**config.mk**
```make
export PLATFORM = ihp-sg13g2
export DESIGN_NAME = therm_vec_gen_flat
export DESIGN_NICKNAME = d
export VERILOG_FILES = /design/src/rtl/therm_vec_gen_if.sv /design/src/rtl/therm_vec_gen.sv /design/src/flat_wrapper.sv
export SDC_FILE = /design/constraint.sdc
export NUM_CORES = 1
export LEC_CHECK = 0
export ABC_CLOCK_PERIOD_IN_PS = 3100
export BUFFER_PORTS_ARGS = -buffer_cell sg13g2_buf_2
export CORE_AREA = 35 35 98 101
export DETAILED_ROUTE_END_ITERATION = 8
export DIE_AREA = 0 0 133 136
export PLACE_DENSITY = 0.59
export RECOVER_POWER = 50
export SYNTH_ARGS = -nofsm -noshare
export SYNTH_HDL_FRONTEND = slang
export SYNTH_SLANG_ARGS = --single-unit
export TNS_END_PERCENT = 5
```
**constraint.sdc**
```tcl
create_clock -name clk -period 3.1 [get_ports clk]
set_clock_uncertainty 0.05 [all_clocks]
set_input_delay 0.62 -clock clk [delete_from_list [all_inputs] [get_ports clk]]
set_output_delay 0.62 -clock clk [all_outputs]
set_load 0.005 [all_outputs]
```
**src/rtl/therm_vec_gen_if.sv**
```systemverilog
// Handshake/data bundle between a sequencing controller and therm_vec_gen.
//   start      controller -> generator  one-cycle request to begin a sequence
//   stop       controller -> generator  abort the running sequence
//   out_vec    generator  -> sink       thermometer pattern (WIDTH bits)
//   out_valid  generator  -> sink       out_vec carries a sequence pattern
//   busy       generator  -> controller sequence running
//   done       generator  -> controller one-cycle end-of-sequence pulse
// master: the controller side; slave: the generator.
interface therm_vec_gen_if #(
  parameter int WIDTH = 8
);
  logic             start;
  logic             stop;
  logic [WIDTH-1:0] out_vec;
  logic             out_valid;
  logic             busy;
  logic             done;

  modport master (
    output start,
    output stop,
    input  out_vec,
    input  out_valid,
    input  busy,
    input  done
  );

  modport slave (
    input  start,
    input  stop,
    output out_vec,
    output out_valid,
    output busy,
    output done
  );
endinterface

```
**src/rtl/therm_vec_gen.sv**
```systemverilog
// Registered thermometer-code stimulus source (01, 03, 07 ... all-ones).
// Every output comes straight from a flop, so the downstream capture stage
// only ever sees changes right after posedge clk.
//   clk    rising-edge clock
//   rst_n  asynchronous active-low reset
//   bus    therm_vec_gen_if.slave: start/stop in; out_vec/out_valid/busy/done out
//
// state | meaning
// IDLE  | waiting for start; out_vec keeps its last value, out_valid low
// RUN   | stepping patterns, each held HOLD_CYCLES clocks
// DONE  | one-cycle done pulse after all-ones (non-wrapping only)
module therm_vec_gen #(
  parameter int WIDTH       = 8,
  parameter int HOLD_CYCLES = 2,
  parameter bit WRAP        = 1'b0
) (
  input  logic               clk,
  input  logic               rst_n,
  therm_vec_gen_if.slave     bus
);

  if (WIDTH < 2) begin : g_bad_width
    $error("therm_vec_gen: WIDTH must be >= 2");
  end
  if (HOLD_CYCLES < 1) begin : g_bad_hold
    $error("therm_vec_gen: HOLD_CYCLES must be >= 1");
  end

  localparam int CW = $clog2(HOLD_CYCLES + 1);
  localparam logic [CW-1:0]    HOLD_RELOAD = CW'(HOLD_CYCLES - 1);
  localparam logic [WIDTH-1:0] VEC_FIRST   = {{(WIDTH-1){1'b0}}, 1'b1};
  localparam logic [WIDTH-1:0] VEC_ALL     = {WIDTH{1'b1}};

  typedef enum logic [1:0] {
    IDLE = 2'd0,
    RUN  = 2'd1,
    DONE = 2'd2
  } state_t;

  state_t           state_q, state_d;
  logic [WIDTH-1:0] vec_q, vec_d;
  logic             valid_q, valid_d;
  logic             busy_q, busy_d;
  logic             done_q, done_d;
  logic [CW-1:0]    hold_cnt_q, hold_cnt_d;

  always_ff @(posedge clk or negedge rst_n) begin
    if (!rst_n) begin
      state_q    <= IDLE;
      vec_q      <= '0;
      valid_q    <= 1'b0;
      busy_q     <= 1'b0;
      done_q     <= 1'b0;
      hold_cnt_q <= '0;
    end else begin
      state_q    <= state_d;
      vec_q      <= vec_d;
      valid_q    <= valid_d;
      busy_q     <= busy_d;
      done_q     <= done_d;
      hold_cnt_q <= hold_cnt_d;
    end
  end

  always_comb begin
    state_d    = state_q;
    vec_d      = vec_q;
    valid_d    = valid_q;
    busy_d     = busy_q;
    done_d     = 1'b0;
    hold_cnt_d = hold_cnt_q;

    unique case (state_q)
      IDLE: begin
        if (bus.start && !bus.stop) begin
          state_d    = RUN;
          vec_d      = VEC_FIRST;
          valid_d    = 1'b1;
          busy_d     = 1'b1;
          hold_cnt_d = HOLD_RELOAD;
        end
      end

      RUN: begin
        if (bus.stop) begin
          // Abort wins over everything, including the final step.
          state_d    = IDLE;
          vec_d      = '0;
          valid_d    = 1'b0;
          busy_d     = 1'b0;
          hold_cnt_d = '0;
        end else if (hold_cnt_q != '0) begin
          hold_cnt_d = hold_cnt_q - CW'(1);
        end else if (vec_q != VEC_ALL) begin
          vec_d      = {vec_q[WIDTH-2:0], 1'b1};
          hold_cnt_d = HOLD_RELOAD;
        end else if (WRAP) begin
          vec_d      = VEC_FIRST;
          hold_cnt_d = HOLD_RELOAD;
        end else begin
          // All-ones stays on the bus; only valid/busy drop.
          state_d = DONE;
          done_d  = 1'b1;
          valid_d = 1'b0;
          busy_d  = 1'b0;
        end
      end

      DONE: begin
        state_d = IDLE;
      end

      default: begin
        state_d    = IDLE;
        vec_d      = '0;
        valid_d    = 1'b0;
        busy_d     = 1'b0;
        hold_cnt_d = '0;
      end
    endcase
  end

  assign bus.out_vec   = vec_q;
  assign bus.out_valid = valid_q;
  assign bus.busy      = busy_q;
  assign bus.done      = done_q;

endmodule
```
**src/flat_wrapper.sv**
```systemverilog
// flat-port wrapper written by rule: the top's interface ports become plain ports
module therm_vec_gen_flat 
#(
  parameter int WIDTH       = 8,
  parameter int HOLD_CYCLES = 2,
  parameter bit WRAP        = 1'b0
)
  (clk, rst_n, bus_start, bus_stop, bus_out_vec, bus_out_valid, bus_busy, bus_done);
  therm_vec_gen_if #(.WIDTH(WIDTH)) bus_i ();
  input  logic clk;
  input  logic rst_n;
  input wire logic [$bits(bus_i.start)-1:0] bus_start;
  input wire logic [$bits(bus_i.stop)-1:0] bus_stop;
  output wire logic [$bits(bus_i.out_vec)-1:0] bus_out_vec;
  output wire logic [$bits(bus_i.out_valid)-1:0] bus_out_valid;
  output wire logic [$bits(bus_i.busy)-1:0] bus_busy;
  output wire logic [$bits(bus_i.done)-1:0] bus_done;
  assign bus_i.start = bus_start;
  assign bus_i.stop = bus_stop;
  assign bus_out_vec = bus_i.out_vec;
  assign bus_out_valid = bus_i.out_valid;
  assign bus_busy = bus_i.busy;
  assign bus_done = bus_i.done;
  therm_vec_gen #(.WIDTH(WIDTH), .HOLD_CYCLES(HOLD_CYCLES), .WRAP(WRAP)) u_core (.clk(clk), .rst_n(rst_n), .bus(bus_i));
endmodule
```
**ihp-sg13g2_excerpts/config.mk**
```make
# Excerpt of ihp-sg13g2/config.mk
# A value set with ?= is a default, which the design's own settings replace.
export DONT_USE_CELLS += \
sg13g2_lgcp_1 \
sg13g2_sighold \
sg13g2_slgcp_1 \
sg13g2_dfrbp_2
export IO_PLACER_V ?= Metal2
export IO_PLACER_H ?= Metal3
export CORE_MARGIN ?= 17.5
export PLACE_DENSITY ?= 0.65
export MIN_ROUTING_LAYER    ?= Metal2
export MAX_ROUTING_LAYER    ?= Metal5
```
**ihp-sg13g2_excerpts/tech.lef**
```lef
# Excerpt of ihp-sg13g2/lef/sg13g2_tech.lef
LAYER Metal2
  TYPE ROUTING ;
  DIRECTION VERTICAL ;
  PITCH 0.48 ;
  WIDTH 0.20 ;
END Metal2
LAYER Metal3
  TYPE ROUTING ;
  DIRECTION HORIZONTAL ;
  PITCH 0.42 ;
  WIDTH 0.20 ;
END Metal3
LAYER Metal4
  TYPE ROUTING ;
  DIRECTION VERTICAL ;
  PITCH 0.48 ;
  WIDTH 0.20 ;
END Metal4
LAYER Metal5
  TYPE ROUTING ;
  DIRECTION HORIZONTAL ;
  PITCH 0.42 ;
  WIDTH 0.20 ;
END Metal5
# Excerpt of ihp-sg13g2/lef/sg13g2_stdcell.lef
SITE CoreSite
  CLASS CORE ;
  SIZE 0.48 BY 3.78 ;
END CoreSite
```
**ihp-sg13g2_excerpts/setRC.tcl**
```tcl
# Excerpt of ihp-sg13g2/setRC.tcl
# kohm/um and pF/um, for estimates until the routed wires are extracted.
set_layer_rc -layer Metal2 -resistance 2.53519E-03 -capacitance 1.69121E-04
set_layer_rc -layer Metal3 -resistance 1.54329E-03 -capacitance 1.82832E-04
set_layer_rc -layer Metal4 -resistance 6.31424E-04 -capacitance 1.66454E-04
set_layer_rc -layer Metal5 -resistance 6.84051E-04 -capacitance 8.57431E-05
set_wire_rc -signal -resistance 2.07259E-03 -capacitance 1.73072E-04
set_wire_rc -clock -resistance 2.48603E-03 -capacitance 1.44812E-04
```
**ihp-sg13g2_excerpts/cells.lib**
```liberty
/* An excerpt, not the whole library; the values are those that the flow read. Cells: for some kinds
   of gate, the type with the most total area after synthesis (run 1). It also covers part of the
   worst setup path after layout (run 1). Some of that path's arcs have their delay table, with only
   the index points near the path's slews and loads. Where several tables fit an arc's edges, the
   slowest sets its delay; tables that set no delay on this path are left out. Further tables are
   examples, with their first few index points only. Other cells, attributes and tables are omitted.
   */
/* ihp-sg13g2/lib/sg13g2_stdcell_typ_1p20V_25C.lib */
library (sg13g2_stdcell_typ_1p20V_25C) {
  delay_model : table_lookup;
  capacitive_load_unit (1,pf);
  leakage_power_unit : "1pW";
  time_unit : "1ns";
  voltage_unit : "1V";
  input_threshold_pct_fall : 50;
  input_threshold_pct_rise : 50;
  nom_temperature : 25;
  nom_voltage : 1.2;
  output_threshold_pct_fall : 50;
  output_threshold_pct_rise : 50;
  slew_lower_threshold_pct_fall : 20;
  slew_lower_threshold_pct_rise : 20;
  slew_upper_threshold_pct_fall : 80;
  slew_upper_threshold_pct_rise : 80;
  operating_conditions (sg13g2_stdcell_typ_1p20V_25C) {
    process : 1;
    temperature : 25;
    voltage : 1.2;
  }
  lu_table_template (TIMING_DELAY_7x7ds1) {
    variable_1 : input_net_transition;
    variable_2 : total_output_net_capacitance;
  }
  power_lut_template (passive_POWER_7x1ds1) {
    variable_1 : input_transition_time;
  }
  cell (sg13g2_a21o_1) {
    area : 12.7008;
    cell_leakage_power : 158.296;
    pin (X) {
      direction : "output";
      function : "((A1*A2)+B1)";
      max_capacitance : 0.3;
      timing () {
        related_pin : "B1";
        timing_sense : positive_unate;
        timing_type : combinational;
        when : "(A1 * !A2)";
        cell_rise (TIMING_DELAY_7x7ds1) {
          index_1 ("0.0966, 0.174, 0.3294");
          index_2 ("0.001, 0.0234");
          values ( \
            "0.0869486, 0.154797", \
            "0.1082, 0.178382", \
            "0.137853, 0.21279" \
          );
        }
      }
    }
    pin (A1) {
      direction : "input";
      capacitance : 0.00271758;
    }
    pin (A2) {
      direction : "input";
      capacitance : 0.00280734;
    }
    pin (B1) {
      direction : "input";
      capacitance : 0.00263163;
    }
  }
  cell (sg13g2_buf_1) {
    area : 7.2576;
    pin (X) {
      direction : "output";
      function : "A";
      max_capacitance : 0.3;
      timing () {
        related_pin : "A";
        timing_sense : positive_unate;
        timing_type : combinational;
        cell_fall (TIMING_DELAY_7x7ds1) {
          index_1 ("0.0186, 0.0966");
          index_2 ("0.001, 0.0234");
          values ( \
            "0.0526983, 0.107891", \
            "0.0854813, 0.142136" \
          );
        }
      }
    }
    pin (A) {
      direction : "input";
      capacitance : 0.00226339;
    }
  }
  cell (sg13g2_dfrbpq_1) {
    area : 48.9888;
    cell_leakage_power : 510.516;
    pin (Q) {
      direction : "output";
      function : "IQ";
      max_capacitance : 0.3;
    }
    pin (CLK) {
      direction : "input";
      capacitance : 0.00276968;
      internal_power () {
        rise_power (passive_POWER_7x1ds1) {
          index_1 ("0.0186, 0.0966");
          values ( \
            "0.0110468, 0.0106605" \
          );
        }
      }
    }
    pin (D) {
      direction : "input";
      capacitance : 0.00141962;
    }
    pin (RESET_B) {
      direction : "input";
      capacitance : 0.00508666;
    }
    ff (IQ,IQN) {
      clear : "RESET_B'";
      clocked_on : "CLK";
      next_state : "D";
    }
  }
  cell (sg13g2_nand2_1) {
    area : 7.2576;
    pin (Y) {
      direction : "output";
      function : "!(A*B)";
      max_capacitance : 0.3;
      timing () {
        related_pin : "B";
        timing_sense : negative_unate;
        timing_type : combinational;
        cell_fall (TIMING_DELAY_7x7ds1) {
          index_1 ("0.174, 0.3294");
          index_2 ("0.0234, 0.039");
          values ( \
            "0.196359, 0.264002", \
            "0.247586, 0.323694" \
          );
        }
      }
    }
    pin (A) {
      direction : "input";
      capacitance : 0.00288593;
    }
    pin (B) {
      direction : "input";
      capacitance : 0.00297812;
    }
  }
  cell (sg13g2_nor2_1) {
    area : 7.2576;
    pin (Y) {
      direction : "output";
      function : "!(A+B)";
      max_capacitance : 0.3;
      timing () {
        related_pin : "A";
        timing_sense : negative_unate;
        timing_type : combinational;
        cell_rise (TIMING_DELAY_7x7ds1) {
          index_1 ("0.0186, 0.0966");
          index_2 ("0.0234, 0.039, 0.0648");
          values ( \
            "0.172917, 0.262696, 0.410879", \
            "0.20404, 0.294121, 0.442904" \
          );
        }
      }
    }
    pin (A) {
      direction : "input";
      capacitance : 0.00304068;
    }
    pin (B) {
      direction : "input";
      capacitance : 0.00291906;
    }
  }
  cell (sg13g2_nor3_1) {
    area : 9.072;
    cell_leakage_power : 95.0841;
    pin (Y) {
      direction : "output";
      function : "!(A+B+C)";
      max_capacitance : 0.3;
    }
    pin (A) {
      direction : "input";
      capacitance : 0.00301098;
    }
    pin (B) {
      direction : "input";
      capacitance : 0.00302226;
    }
    pin (C) {
      direction : "input";
      capacitance : 0.00289876;
    }
  }
}
```
== The excerpt's cells in the synthesized netlist (run 1) ==
Cells by type
  dfrbpq_1: count 14, area 685.8 µm²
  a21o_1: count 7, area 88.9 µm²
  nor3_1: count 8, area 72.6 µm²
  buf_1: count 2, area 14.5 µm²
  nor2_1: count 2, area 14.5 µm²
  nand2_1: count 1, area 7.3 µm²
  other types (12): count 30, area 272.1 µm²
  all cells: count 64, area 1155.7 µm²

== Worst setup path after layout (run 1), arc by arc ==
Loads are pin plus wire capacitance. Wire resistance can move a delay away from a plain table lookup.
Launch
  path type: in2reg
  arrival at the input port: 0.6200 ns
Arc by arc
  buf_1: arc A to X, edges fall to fall, input wire delay 0.0001 ns, slew at the input 0.0002 ns, fanout 2, output load 0.0076 pF, arc delay 0.0610 ns, output arrival 0.6811 ns
  nor2_1: arc A to Y, edges fall to rise, input wire delay 0.0000 ns, slew at the input 0.0320 ns, fanout 8, output load 0.0310 pF, arc delay 0.2220 ns, output arrival 0.9031 ns
  nand2_1: arc B to Y, edges rise to fall, input wire delay 0.0004 ns, slew at the input 0.2655 ns, fanout 8, output load 0.0347 pF, arc delay 0.2788 ns, output arrival 1.1823 ns
  nor3_1: arc B to Y, edges fall to rise, input wire delay 0.0005 ns, slew at the input 0.2270 ns, fanout 1, output load 0.0047 pF, arc delay 0.1564 ns, output arrival 1.3392 ns
  a21o_1: arc B1 to X, edges rise to rise, input wire delay 0.0000 ns, slew at the input 0.1214 ns, fanout 1, output load 0.0034 pF, arc delay 0.1010 ns, output arrival 1.4402 ns
End of the path
  arrival: 1.4402 ns
  data required time: 3.1101 ns
  path slack: 1.6699 ns

==> results of run 1 <==
flip-flops by register name (all words and copies together), names as in the netlist:
register,flops
u_core.bus.done,1
u_core.hold_cnt_q,2
u_core.state_q,2
u_core.bus.out_vec,8
u_core.bus.busy,1
layout by cell type (no fill, tap or decap), types with 2 or more instances in the layout:
cell / instances
sg13g2_a21o_1: 7
sg13g2_a21oi_1: 5
sg13g2_and2_1: 3
sg13g2_buf_1: 8
sg13g2_buf_2: 11
sg13g2_dfrbpq_1: 14
sg13g2_inv_1: 8
sg13g2_nand4_1: 2
sg13g2_nor2_1: 2
sg13g2_nor3_1: 8
sg13g2_o21ai_1: 5
area by class of cell:
| type | count | area [sq um] | share of cell area |
|---|---|---|---|
| Clock buffer | 3 | 27.2 | 0.0209 |
| Inverter | 8 | 43.5 | 0.0335 |
| Multi-Input combinational cell | 40 | 412 | 0.317 |
| Sequential cell | 14 | 686 | 0.528 |
| Timing Repair Buffer | 16 | 131 | 0.101 |
routing by layer:
metal   vias to the layer above  share of wire  GRT usage  routed length (um)
Metal3                        6           0.55     0.0354                1240
Metal2                      238           0.44     0.0335                 996
Metal4                        0         0.0067          0                  15
Metal5                        -              0          0                   0
Metal1                      270              -          -                   -
worst max path at each step:
stage / startpoint / endpoint / slack (ns)
detailed placement: bus_stop / u_core.bus.out_vec[6]$_DFFE_PN0P_ / 1.50
CTS: bus_stop / u_core.bus.out_vec[6]$_DFFE_PN0P_ / 1.68
finish: bus_stop / u_core.bus.out_vec[2]$_DFFE_PN0P_ / 1.67
floorplan: bus_stop / u_core.hold_cnt_q[0]$_DFFE_PN0P_ / 1.70
global route: bus_stop / u_core.bus.out_vec[5]$_DFFE_PN0P_ / 1.62
global placement: bus_stop / u_core.bus.out_vec[1]$_DFFE_PN0P_ / 1.51
power breakdown:
| group | switching [mW] | internal (mW) | total [mW] |
|---|---|---|---|
| Combinational | 0.0169 | 0.0114 | 0.0284 |
| Clock | 0.0328 | 0.0195 | 0.0524 |
| Sequential | 0.00616 | 0.251 | 0.257 |
worst max-delay path, delay by kind of cell:
family	cells	cell delay (ns)
simple gates	3	0.66
compound gates	1	0.10
buf+inv	1	0.06
cell families (layout without fill, tap and decap cells):
logic type,count (synthesis),count (layout),share of synthesized area
AOI/OAI and AO/OA,19,19,0.177
muxes,1,1,0.0157
and+or+nand+nor,20,20,0.163
buffers and inverters,10,27,0.0502
DFF,14,14,0.593
==> flow_summary.html, run 1 <==
<table>
<tr><th>Metric</th><th>Value</th></tr>
<tr><th colspan="2">Synthesis</th></tr>
<tr><td>Dominant synthesized flop cell</td><td>sg13g2_dfrbpq_1</td></tr>
<tr><td>Warning count from the yosys run</td><td>1</td></tr>
<tr><td>Portion of the post-synthesis area used by sequential elements</td><td>0.593</td></tr>
<tr><td>Register bit total from synthesis</td><td>14</td></tr>
<tr><td>Area leader, netlist</td><td>sg13g2_dfrbpq_1</td></tr>
<tr><td>Dominant cells by area after synthesis</td><td>sg13g2_dfrbpq_1, sg13g2_a21o_1, sg13g2_nor3_1, sg13g2_a21oi_1, sg13g2_o21ai_1</td></tr>
<tr><td>Number of distinct library cell variants in the gate-level netlist after synthesis</td><td>18</td></tr>
<tr><td>Synth top cells by count</td><td>sg13g2_dfrbpq_1, sg13g2_inv_1, sg13g2_nor3_1</td></tr>
<tr><td>Synthesized cell area</td><td>around 1200 sq um</td></tr>
<tr><td>Synthesized instance count</td><td>64</td></tr>
<tr><td>Synthesized area divided by synthesized cell count</td><td>approximately 18 sq um</td></tr>
<tr><td>Net count of the mapped netlist</td><td>68</td></tr>
<tr><td>Most frequent cell after synthesis</td><td>sg13g2_dfrbpq_1</td></tr>
<tr><td>Yosys top cell area share</td><td>0.593</td></tr>
<tr><th colspan="2">STA</th></tr>
<tr><td>Post-route worst setup slack</td><td>1.67 ns</td></tr>
<tr><td>Peak Freq</td><td>between 600 and 700 MHz</td></tr>
<tr><td>Number of pins with negative max-slew slack in the final report</td><td>0</td></tr>
<tr><td>Accumulated negative setup slack</td><td>0 ns</td></tr>
<tr><td>Period Utilization, post-route</td><td>0.461</td></tr>
<tr><td>Slew Limit Headroom</td><td>0.858</td></tr>
<tr><td>Hold Slack</td><td>0.272 ns</td></tr>
<tr><td>Unrepaired setup endpoints after global routing</td><td>false</td></tr>
<tr><td>Pins over their fanout limit</td><td>0</td></tr>
<tr><td>Slew at the pin closest to its max-slew limit</td><td>~0.36 ns</td></tr>
<tr><td>Tmin final</td><td>about 1.4 ns</td></tr>
<tr><td>Setup-violating endpoint count in the final report</td><td>0</td></tr>
<tr><td>Final hold viol count</td><td>0</td></tr>
<tr><th colspan="2">Job</th></tr>
<tr><td>Reported max-cap violation count</td><td>0</td></tr>
<tr><th colspan="2">Routing</th></tr>
<tr><td>Via-to-Cell Ratio</td><td>around 6.3</td></tr>
<tr><td>Final antenna-violating net count</td><td>0</td></tr>
<tr><td>Detailed Route WL</td><td>2250 um</td></tr>
<tr><td>Average detailed-routed wire length per instance</td><td>roughly 28 um</td></tr>
<tr><td>Number of remaining DRC errors</td><td>0</td></tr>
<tr><td>Via Count</td><td>slightly above 500</td></tr>
<tr><td>Iter 0 DRT Violations</td><td>13</td></tr>
<tr><td>Number of iterations in the first detailed-routing pass</td><td>3</td></tr>
<tr><th colspan="2">Placement</th></tr>
<tr><td>Routability cong.</td><td>about 0.48</td></tr>
<tr><td>Worst slack at placement</td><td>between 1 and 1.5 ns</td></tr>
<tr><td>Placed cell areas</td><td>~1300 sq um</td></tr>
<tr><td>Port Buffers</td><td>14</td></tr>
<tr><td>Post-detailed-placement half-perimeter wirelength</td><td>about 1800 um</td></tr>
<tr><td>Cell count after placement</td><td>between 70 and 80</td></tr>
<tr><th colspan="2">Layout</th></tr>
<tr><td>Final #Nets</td><td>87</td></tr>
<tr><td>Fill count</td><td>about 260</td></tr>
<tr><td>Count of inserted antenna diode cells</td><td>0</td></tr>
<tr><td>End-of-flow core utilization</td><td>0.342</td></tr>
<tr><td>Share of layout cells above drive strength 1</td><td>0.148</td></tr>
<tr><td>Final instance area</td><td>1300 sq um</td></tr>
<tr><td>Filler-free cell count of the finished design</td><td>slightly above 80</td></tr>
<tr><td>Area Overhead vs Synth</td><td>12.4%</td></tr>
<tr><th colspan="2">Clocking</th></tr>
<tr><td>Buffers inserted during post-CTS setup optimization</td><td>0</td></tr>
<tr><td>Number of gates given a new drive strength after cts</td><td>0</td></tr>
<tr><td>Worst-case clock buffer depth</td><td>2</td></tr>
<tr><td>H-tree levels</td><td>1</td></tr>
<tr><td>Number of sinks on the clock net</td><td>14</td></tr>
<tr><td>Clock root buffer</td><td>sg13g2_buf_2</td></tr>
<tr><td>CTS tree</td><td>done</td></tr>
<tr><td>Hold_buf cts</td><td>0</td></tr>
<tr><td>Clock-pin slew on the worst setup and hold paths</td><td>0.07 ns</td></tr>
<tr><td>CTS Buf Count</td><td>3</td></tr>
<tr><td>Clock latency at the later pin of the worst-skew pair</td><td>0.17 ns</td></tr>
<tr><th colspan="2">Power</th></tr>
<tr><td>Overall power consumption</td><td>roughly 0.34 mW</td></tr>
<tr><td>Pwr dens</td><td>around 260 nW/um^2</td></tr>
<tr><td>Pleak</td><td>between 150 and 200 nW</td></tr>
<tr><td>Worst IR Drop VDD</td><td>1.98 mV</td></tr>
<tr><th colspan="2">Hold path</th></tr>
<tr><td>Worst hold start</td><td>u_core.hold_cnt_q[1]$_DFFE_PN0P_</td></tr>
<tr><td>Hold EP</td><td>u_core.hold_cnt_q[1]$_DFFE_PN0P_</td></tr>
<tr><td>Type of the tightest min-delay check</td><td>flop to flop</td></tr>
<tr><td>Min-Delay Path Depth</td><td>1</td></tr>
<tr><th colspan="2">Critical path</th></tr>
<tr><td>Maximum fanout along the worst path</td><td>8</td></tr>
<tr><td>Minimum setup slack among reg-to-reg paths</td><td>between 1.5 and 2 ns</td></tr>
<tr><td>Critical path cell sequence</td><td>buf_1 -&gt; nor2_1 -&gt; nand2_1 -&gt; nor3_1 -&gt; a21o_1</td></tr>
<tr><td>Crit end category</td><td>flop</td></tr>
<tr><td>Class of the most critical setup path</td><td>input pin to flop</td></tr>
<tr><td>Max stage delay cell, worst path</td><td>sg13g2_nand2_1</td></tr>
<tr><td>Startpoint kind of the worst setup timing path</td><td>input pin</td></tr>
<tr><td>CP max stage delay</td><td>0.28 ns</td></tr>
<tr><td>Register-to-Register Path Depth</td><td>4</td></tr>
<tr><td>Required @ worst endpoint</td><td>between 3 and 4 ns</td></tr>
<tr><td>Worst Path Arrival</td><td>around 1.4 ns</td></tr>
<tr><td>Capture point of the worst reg-to-reg path</td><td>u_core.bus.out_vec[2]$_DFFE_PN0P_</td></tr>
<tr><td>RR Startpoint</td><td>u_core.bus.out_vec[0]$_DFFE_PN0P_</td></tr>
<tr><th colspan="2">Run status</th></tr>
<tr><td>Status</td><td>finished, final reports clean</td></tr>
<tr><th colspan="2">Floorplan</th></tr>
<tr><td>Number of ports placed on the die boundary</td><td>15</td></tr>
<tr><td>Num tapcells</td><td>0</td></tr>
<tr><td>Initial cell density of the core</td><td>0.304</td></tr>
<tr><td>Number of cell rows</td><td>16</td></tr>
<tr><td>Chip height</td><td>around 140 um</td></tr>
<tr><td>Area of the die</td><td>~18000 sq um</td></tr>
<tr><td>Floorplan die width</td><td>133 um</td></tr>
<tr><td>Core region area</td><td>about 3800 sq um</td></tr>
<tr><th colspan="2">GRT</th></tr>
<tr><td>Initial antenna violation count</td><td>0</td></tr>
<tr><td>Combined global-route utilization of all metal layers</td><td>0.0173</td></tr>
<tr><td>Congestion Overflow GR</td><td>0</td></tr>
<tr><td>Wire length of the first global-routing pass</td><td>between 3000 and 4000 um</td></tr>
<tr><td>Number of global-route vias before repair</td><td>~550</td></tr>
<tr><td>Largest net degree at the start of global routing</td><td>9</td></tr>
</table>
Power figures use the tool's default switching activity.
==> run 2: changes to the inputs <==
- ABC_CLOCK_PERIOD_IN_PS: 3100 -> 1450
- clock period: 3.1 -> 1.45 ns (I/O delays scaled with it)
==> flow_summary.html, run 2 (synthesis gave the netlist of run 1 again) <==
<table>
<tr><th>Metric</th><th>Value</th></tr>
<tr><th colspan="2">Run status</th></tr>
<tr><td>Status</td><td>finished, final reports clean</td></tr>
<tr><th colspan="2">Placement</th></tr>
<tr><td>Routability cong.</td><td>around 0.48</td></tr>
<tr><td>Worst slack at placement</td><td>between 0.15 and 0.2 ns</td></tr>
<tr><td>Post-detailed-placement half-perimeter wirelength</td><td>between 1500 and 2000 um</td></tr>
<tr><td>Cell count after placement</td><td>just under 80</td></tr>
<tr><td>Placed cell areas</td><td>between 1000 and 1500 sq um</td></tr>
<tr><td>Port Buffers</td><td>14</td></tr>
<tr><th colspan="2">Floorplan</th></tr>
<tr><td>Floorplan die width</td><td>between 100 and 150 um</td></tr>
<tr><td>Chip height</td><td>about 140 um</td></tr>
<tr><td>Number of cell rows</td><td>16</td></tr>
<tr><td>Area of the die</td><td>roughly 18000 sq um</td></tr>
<tr><td>Core region area</td><td>3800 sq um</td></tr>
<tr><td>Num tapcells</td><td>0</td></tr>
<tr><td>Initial cell density of the core</td><td>0.304</td></tr>
<tr><td>Number of ports placed on the die boundary</td><td>15</td></tr>
<tr><th colspan="2">Routing</th></tr>
<tr><td>Number of remaining DRC errors</td><td>0</td></tr>
<tr><td>Final antenna-violating net count</td><td>0</td></tr>
<tr><td>Iter 0 DRT Violations</td><td>20</td></tr>
<tr><td>Number of iterations in the first detailed-routing pass</td><td>4</td></tr>
<tr><td>Detailed Route WL</td><td>2230 um</td></tr>
<tr><td>Via Count</td><td>approximately 510</td></tr>
<tr><td>Average detailed-routed wire length per instance</td><td>around 27 um</td></tr>
<tr><td>Via-to-Cell Ratio</td><td>about 6.3</td></tr>
<tr><th colspan="2">Critical path</th></tr>
<tr><td>Worst Path Arrival</td><td>around 1.2 ns</td></tr>
<tr><td>RR Startpoint</td><td>u_core.state_q[1]$_DFFE_PN0P_</td></tr>
<tr><td>Class of the most critical setup path</td><td>flop to flop</td></tr>
<tr><td>Crit end category</td><td>flop</td></tr>
<tr><td>Capture point of the worst reg-to-reg path</td><td>u_core.bus.out_vec[2]$_DFFE_PN0P_</td></tr>
<tr><td>Required @ worst endpoint</td><td>between 1 and 1.5 ns</td></tr>
<tr><td>Register-to-Register Path Depth</td><td>4</td></tr>
<tr><td>End point of the critical path</td><td>u_core.bus.out_vec[2]$_DFFE_PN0P_</td></tr>
<tr><td>Minimum setup slack among reg-to-reg paths</td><td>~0.32 ns</td></tr>
<tr><td>Critical Path Start</td><td>u_core.state_q[1]$_DFFE_PN0P_</td></tr>
<tr><td>Maximum fanout along the worst path</td><td>8</td></tr>
<tr><td>Startpoint kind of the worst setup timing path</td><td>flop</td></tr>
<tr><th colspan="2">Power</th></tr>
<tr><td>Overall power consumption</td><td>between 0.7 and 0.8 mW</td></tr>
<tr><td>Worst IR Drop VDD</td><td>approximately 3.8 mV</td></tr>
<tr><td>Pleak</td><td>approximately 160 nW</td></tr>
<tr><td>Pwr dens</td><td>557 nW/um^2</td></tr>
<tr><th colspan="2">Clocking</th></tr>
<tr><td>CTS tree</td><td>done</td></tr>
<tr><td>CTS Buf Count</td><td>3</td></tr>
<tr><td>Number of gates given a new drive strength after cts</td><td>0</td></tr>
<tr><td>Number of sinks on the clock net</td><td>14</td></tr>
<tr><td>Clock-pin slew on the worst setup and hold paths</td><td>~0.08 ns</td></tr>
<tr><td>Clock root buffer</td><td>sg13g2_buf_2</td></tr>
<tr><td>Clock latency at the later pin of the worst-skew pair</td><td>approximately 0.18 ns</td></tr>
<tr><td>Hold_buf cts</td><td>0</td></tr>
<tr><td>H-tree levels</td><td>1</td></tr>
<tr><td>Buffers inserted during post-CTS setup optimization</td><td>0</td></tr>
<tr><td>Worst-case clock buffer depth</td><td>2</td></tr>
<tr><th colspan="2">Layout</th></tr>
<tr><td>Commonest cells after routing, fill and taps aside</td><td>sg13g2_dfrbpq_1, sg13g2_buf_2, sg13g2_buf_1</td></tr>
<tr><td>End-of-flow core utilization</td><td>0.344</td></tr>
<tr><td>Share of layout cells above drive strength 1</td><td>0.146</td></tr>
<tr><td>Final instance area</td><td>~1300 sq um</td></tr>
<tr><td>Final #Nets</td><td>just under 90</td></tr>
<tr><td>Area Overhead vs Synth</td><td>13.0%</td></tr>
<tr><td>Most frequent standard cell in the layout excluding fill and tap cells</td><td>sg13g2_dfrbpq_1</td></tr>
<tr><td>Filler-free cell count of the finished design</td><td>between 80 and 90</td></tr>
<tr><td>Count of inserted antenna diode cells</td><td>0</td></tr>
<tr><td>Max FFs per register</td><td>8</td></tr>
<tr><th colspan="2">GRT</th></tr>
<tr><td>Initial antenna violation count</td><td>0</td></tr>
<tr><td>Number of global-route vias before repair</td><td>515</td></tr>
<tr><td>Congestion Overflow GR</td><td>0</td></tr>
<tr><td>Largest net degree at the start of global routing</td><td>9</td></tr>
<tr><td>Wire length of the first global-routing pass</td><td>roughly 3300 um</td></tr>
<tr><td>Combined global-route utilization of all metal layers</td><td>0.0170</td></tr>
<tr><th colspan="2">STA</th></tr>
<tr><td>Number of pins with negative max-slew slack in the final report</td><td>0</td></tr>
<tr><td>Slew Limit Headroom</td><td>0.873</td></tr>
<tr><td>Tmin final</td><td>approximately 1.1 ns</td></tr>
<tr><td>Pins over their fanout limit</td><td>0</td></tr>
<tr><td>Final hold viol count</td><td>0</td></tr>
<tr><td>Accumulated negative setup slack</td><td>0 ns</td></tr>
<tr><td>Period Utilization, post-route</td><td>0.780</td></tr>
<tr><td>Setup-violating endpoint count in the final report</td><td>0</td></tr>
<tr><td>Slew at the pin closest to its max-slew limit</td><td>about 0.32 ns</td></tr>
<tr><td>Post-route worst setup slack</td><td>between 0.3 and 0.4 ns</td></tr>
<tr><td>Unrepaired setup endpoints after global routing</td><td>false</td></tr>
<tr><td>Hold Slack</td><td>between 0.2 and 0.3 ns</td></tr>
<tr><td>Peak Freq</td><td>884 MHz</td></tr>
<tr><th colspan="2">Hold path</th></tr>
<tr><td>Type of the tightest min-delay check</td><td>flop to flop</td></tr>
<tr><th colspan="2">Job</th></tr>
<tr><td>Reported max-cap violation count</td><td>0</td></tr>
</table>
## run 2: changes by cell type in the layout (fill, tap and decap cells not counted)
cell / before / now
sg13g2_buf_1: 8 / 9
## run 2: worst max-delay path, stage by stage, from the launching register on
cell and delay, ns:
sg13g2_dfrbpq_1 0.20, sg13g2_nor2_1 0.24, sg13g2_nand2_1 0.28, sg13g2_nor3_1 0.16
sg13g2_a21o_1 0.10
## run 2: cell type report
cell class	instances	area, sq um
fillers	265	2500
flip-flops and latches	14	686
multi-input cells	40	412
repair buffers	17	138
inverters	8	43.5
clock buffers	3	27.2
## run 2: per-layer routing
metal   global-route usage  up-vias  routed length (um)
Metal3              0.0326        8                1190
Metal2              0.0358      235                 990
Metal1                   -      270                   -
Metal4                   0        0                  49
Metal5                   0        -                   0
## run 2: worst min path at each step
stage / cells after the start / slack (ns) / end / start
after floorplan: 1 / 0.23 / u_core.hold_cnt_q[1]$_DFFE_PN0P_ / u_core.hold_cnt_q[1]$_DFFE_PN0P_
after global placement: 1 / 0.25 / u_core.hold_cnt_q[1]$_DFFE_PN0P_ / u_core.hold_cnt_q[1]$_DFFE_PN0P_
after detailed placement: 1 / 0.26 / u_core.hold_cnt_q[1]$_DFFE_PN0P_ / u_core.hold_cnt_q[1]$_DFFE_PN0P_
after CTS: 1 / 0.28 / u_core.hold_cnt_q[1]$_DFFE_PN0P_ / u_core.hold_cnt_q[1]$_DFFE_PN0P_
after global routing: 1 / 0.30 / u_core.hold_cnt_q[1]$_DFFE_PN0P_ / u_core.hold_cnt_q[1]$_DFFE_PN0P_
final: 1 / 0.27 / u_core.hold_cnt_q[1]$_DFFE_PN0P_ / u_core.hold_cnt_q[1]$_DFFE_PN0P_
## run 2: power breakdown
part           switching (mW)  internal (mW)
sequential             0.0131          0.536
clock                  0.0768         0.0418
combinational          0.0358         0.0243
==> run 3: changes to the inputs <==
- ABC_CLOCK_PERIOD_IN_PS: 1450 -> 1100
- clock period: 1.45 -> 1.1 ns (I/O delays scaled with it)
==> flow_summary.html, run 3 (synthesis gave the netlist of run 1 again) <==
<table>
<tr><th>Metric</th><th>Value</th></tr>
<tr><th colspan="2">GRT</th></tr>
<tr><td>Number of global-route vias before repair</td><td>roughly 600</td></tr>
<tr><td>Initial antenna violation count</td><td>0</td></tr>
<tr><td>Wire length of the first global-routing pass</td><td>approximately 3400 um</td></tr>
<tr><td>Combined global-route utilization of all metal layers</td><td>0.0175</td></tr>
<tr><td>Largest net degree at the start of global routing</td><td>9</td></tr>
<tr><td>Congestion Overflow GR</td><td>0</td></tr>
<tr><th colspan="2">Layout</th></tr>
<tr><td>Final #Nets</td><td>97</td></tr>
<tr><td>Max FFs per register</td><td>8</td></tr>
<tr><td>Fill count</td><td>about 260</td></tr>
<tr><td>Count of inserted antenna diode cells</td><td>0</td></tr>
<tr><td>Area Overhead vs Synth</td><td>19.6%</td></tr>
<tr><td>End-of-flow core utilization</td><td>0.364</td></tr>
<tr><td>Most frequent standard cell in the layout excluding fill and tap cells</td><td>sg13g2_buf_2</td></tr>
<tr><td>Share of layout cells above drive strength 1</td><td>0.198</td></tr>
<tr><td>Commonest cells after routing, fill and taps aside</td><td>sg13g2_buf_2, sg13g2_buf_1, sg13g2_dfrbpq_1</td></tr>
<tr><th colspan="2">Critical path</th></tr>
<tr><td>Startpoint kind of the worst setup timing path</td><td>flop</td></tr>
<tr><td>CP max stage delay</td><td>0.21 ns</td></tr>
<tr><td>Worst Path Arrival</td><td>roughly 1.1 ns</td></tr>
<tr><td>Maximum fanout along the worst path</td><td>4</td></tr>
<tr><td>Cell with the most instances on the worst path</td><td>sg13g2_buf_1</td></tr>
<tr><td>Crit end category</td><td>flop</td></tr>
<tr><td>Critical path cell sequence</td><td>nand4_1 -&gt; buf_1 -&gt; nor4_1 -&gt; buf_1 -&gt; nand3b_1 -&gt; o21ai_1</td></tr>
<tr><td>Max stage delay cell, worst path</td><td>sg13g2_dfrbpq_1</td></tr>
<tr><td>Required @ worst endpoint</td><td>~1.1 ns</td></tr>
<tr><td>Number of buffers and inverters on the critical path</td><td>2</td></tr>
<tr><td>Family with the most delay on the worst path</td><td>simple AND/OR/NAND/NOR gates</td></tr>
<tr><td>Class of the most critical setup path</td><td>flop to flop</td></tr>
<tr><th colspan="2">Clocking</th></tr>
<tr><td>Worst-case clock buffer depth</td><td>2</td></tr>
<tr><td>Clock-pin slew on the worst setup and hold paths</td><td>0.08 ns</td></tr>
<tr><td>Number of gates given a new drive strength after cts</td><td>0</td></tr>
<tr><td>Buffers inserted during post-CTS setup optimization</td><td>0</td></tr>
<tr><td>CTS tree</td><td>done</td></tr>
<tr><td>CTS Buf Count</td><td>3</td></tr>
<tr><td>Clock latency at the later pin of the worst-skew pair</td><td>around 0.17 ns</td></tr>
<tr><td>H-tree levels</td><td>1</td></tr>
<tr><td>Hold_buf cts</td><td>0</td></tr>
<tr><td>Number of sinks on the clock net</td><td>14</td></tr>
<tr><td>Clock root buffer</td><td>sg13g2_buf_2</td></tr>
<tr><th colspan="2">STA</th></tr>
<tr><td>Pins over their fanout limit</td><td>0</td></tr>
<tr><td>Setup-violating endpoint count in the final report</td><td>0</td></tr>
<tr><td>Number of pins with negative max-slew slack in the final report</td><td>0</td></tr>
<tr><td>Unrepaired setup endpoints after global routing</td><td>true</td></tr>
<tr><td>Peak Freq</td><td>~940 MHz</td></tr>
<tr><td>Post-route worst setup slack</td><td>just over 0.04 ns</td></tr>
<tr><td>Tmin final</td><td>approximately 1.1 ns</td></tr>
<tr><td>Final hold viol count</td><td>0</td></tr>
<tr><td>Slew at the pin closest to its max-slew limit</td><td>0.217 ns</td></tr>
<tr><td>Hold Slack</td><td>around 0.23 ns</td></tr>
<tr><td>Slew Limit Headroom</td><td>0.914</td></tr>
<tr><td>Period Utilization, post-route</td><td>0.963</td></tr>
<tr><td>Accumulated negative setup slack</td><td>0 ns</td></tr>
<tr><th colspan="2">Floorplan</th></tr>
<tr><td>Number of cell rows</td><td>16</td></tr>
<tr><td>Core region area</td><td>3800 sq um</td></tr>
<tr><td>Number of ports placed on the die boundary</td><td>15</td></tr>
<tr><td>Area of the die</td><td>18100 sq um</td></tr>
<tr><td>Initial cell density of the core</td><td>0.304</td></tr>
<tr><td>Floorplan die width</td><td>roughly 130 um</td></tr>
<tr><td>Chip height</td><td>roughly 140 um</td></tr>
<tr><td>Num tapcells</td><td>0</td></tr>
<tr><th colspan="2">Routing</th></tr>
<tr><td>Final antenna-violating net count</td><td>0</td></tr>
<tr><td>Iter 0 DRT Violations</td><td>11</td></tr>
<tr><td>Detailed Route WL</td><td>~2300 um</td></tr>
<tr><td>Via-to-Cell Ratio</td><td>around 6</td></tr>
<tr><td>Number of iterations in the first detailed-routing pass</td><td>4</td></tr>
<tr><td>Average detailed-routed wire length per instance</td><td>24.9 um</td></tr>
<tr><td>Number of remaining DRC errors</td><td>0</td></tr>
<tr><td>Via Count</td><td>roughly 560</td></tr>
<tr><th colspan="2">Power</th></tr>
<tr><td>Net Sw Power</td><td>approximately 0.16 mW</td></tr>
<tr><td>Pleak</td><td>between 150 and 200 nW</td></tr>
<tr><td>Internal power of the cells</td><td>between 0.8 and 0.9 mW</td></tr>
<tr><td>Worst IR Drop VDD</td><td>between 2 and 3 mV</td></tr>
<tr><td>Switch share</td><td>0.168</td></tr>
<tr><td>Gate power share</td><td>0.091</td></tr>
<tr><td>Pwr dens</td><td>slightly below 700 nW/um^2</td></tr>
<tr><td>Sequential share of power</td><td>0.751</td></tr>
<tr><td>Clock group share of total power</td><td>0.158</td></tr>
<tr><th colspan="2">Placement</th></tr>
<tr><td>Post-detailed-placement half-perimeter wirelength</td><td>~1800 um</td></tr>
<tr><td>Routability cong.</td><td>0.491</td></tr>
<tr><td>Port Buffers</td><td>14</td></tr>
<tr><td>Worst slack at placement</td><td>around 0.077 ns</td></tr>
<tr><th colspan="2">Job</th></tr>
<tr><td>Reported max-cap violation count</td><td>0</td></tr>
<tr><th colspan="2">Run status</th></tr>
<tr><td>Status</td><td>finished, final reports clean</td></tr>
<tr><th colspan="2">Hold path</th></tr>
<tr><td>Type of the tightest min-delay check</td><td>input pin to flop</td></tr>
</table>
run 3: changes by cell type in the layout (fill, tap and decap cells not counted):
| cell | before | now |
|---|---|---|
| sg13g2_dfrbpq_1 | 14 | 12 |
| sg13g2_dfrbpq_2 | 0 | 2 |
| sg13g2_buf_2 | 11 | 15 |
| sg13g2_buf_1 | 9 | 14 |
run 3: path summary, 6_finish.rpt:
check / startpoint / endpoint / slack, ns / depth (start not counted)
worst max-delay path: u_core.bus.out_vec[5]$_DFFE_PN0P_ / u_core.bus.busy$_DFFE_PN0P_ / 0.04 / 6
worst min-delay path: bus_start / u_core.state_q[0]$_DFFE_PN0P_ / 0.23 / 3
worst max register to register: u_core.bus.out_vec[5]$_DFFE_PN0P_ / u_core.bus.busy$_DFFE_PN0P_ / 0.04 / 6
worst min register to register: u_core.hold_cnt_q[1]$_DFFE_PN0P_ / u_core.hold_cnt_q[1]$_DFFE_PN0P_ / 0.28 / 1
max in group asynchronous: rst_n / u_core.bus.busy$_DFFE_PN0P_ / 0.40 / 2
min in group asynchronous: rst_n / u_core.bus.out_vec[4]$_DFFE_PN0P_ / 0.33 / 1
run 3: area by class of cell:
cell class | count | area [sq um] | share of cell area
sequential | 14 | 689 | 0.499
multi-input combinational | 40 | 412 | 0.298
inverter | 8 | 43.5 | 0.0315
clock buffer | 3 | 27.2 | 0.0197
timing repair buffer | 26 | 210 | 0.152
run 3: metal layers:
metal,global-route usage,routed length [um],up-vias
Metal5,0,0,-
Metal4,0,23,0
Metal3,0.0383,1290,4
Metal2,0.0307,953,267
Metal1,-,-,288
run 3: power groups by stage:
stage | Sequential, mW | Clock, mW | Combinational (mW)
floorplan | 0.736 | 0 | 0.0438
CTS | 0.722 | 0.158 | 0.0933
global route | 0.723 | 0.173 | 0.101
detailed placement | 0.738 | 0 | 0.0920
finish | 0.723 | 0.152 | 0.0878
global placement | 0.737 | 0 | 0.0919
run 3: through the flow:
stage	power (mW)	cell area, sq um	std cells
2_1_floorplan	0.780	1160	64
3_3_place_gp	0.829	1350	86
3_5_place_dp	0.830	1350	86
4_1_cts	0.974	1380	89
5_1_grt	0.998	1380	91
6_report	0.963	1380	91
run 3: worst min-delay path, cell delays in order:
cell and delay (ns):
sg13g2_buf_2 0.08, sg13g2_o21ai_1 0.09, sg13g2_a21oi_1 0.03
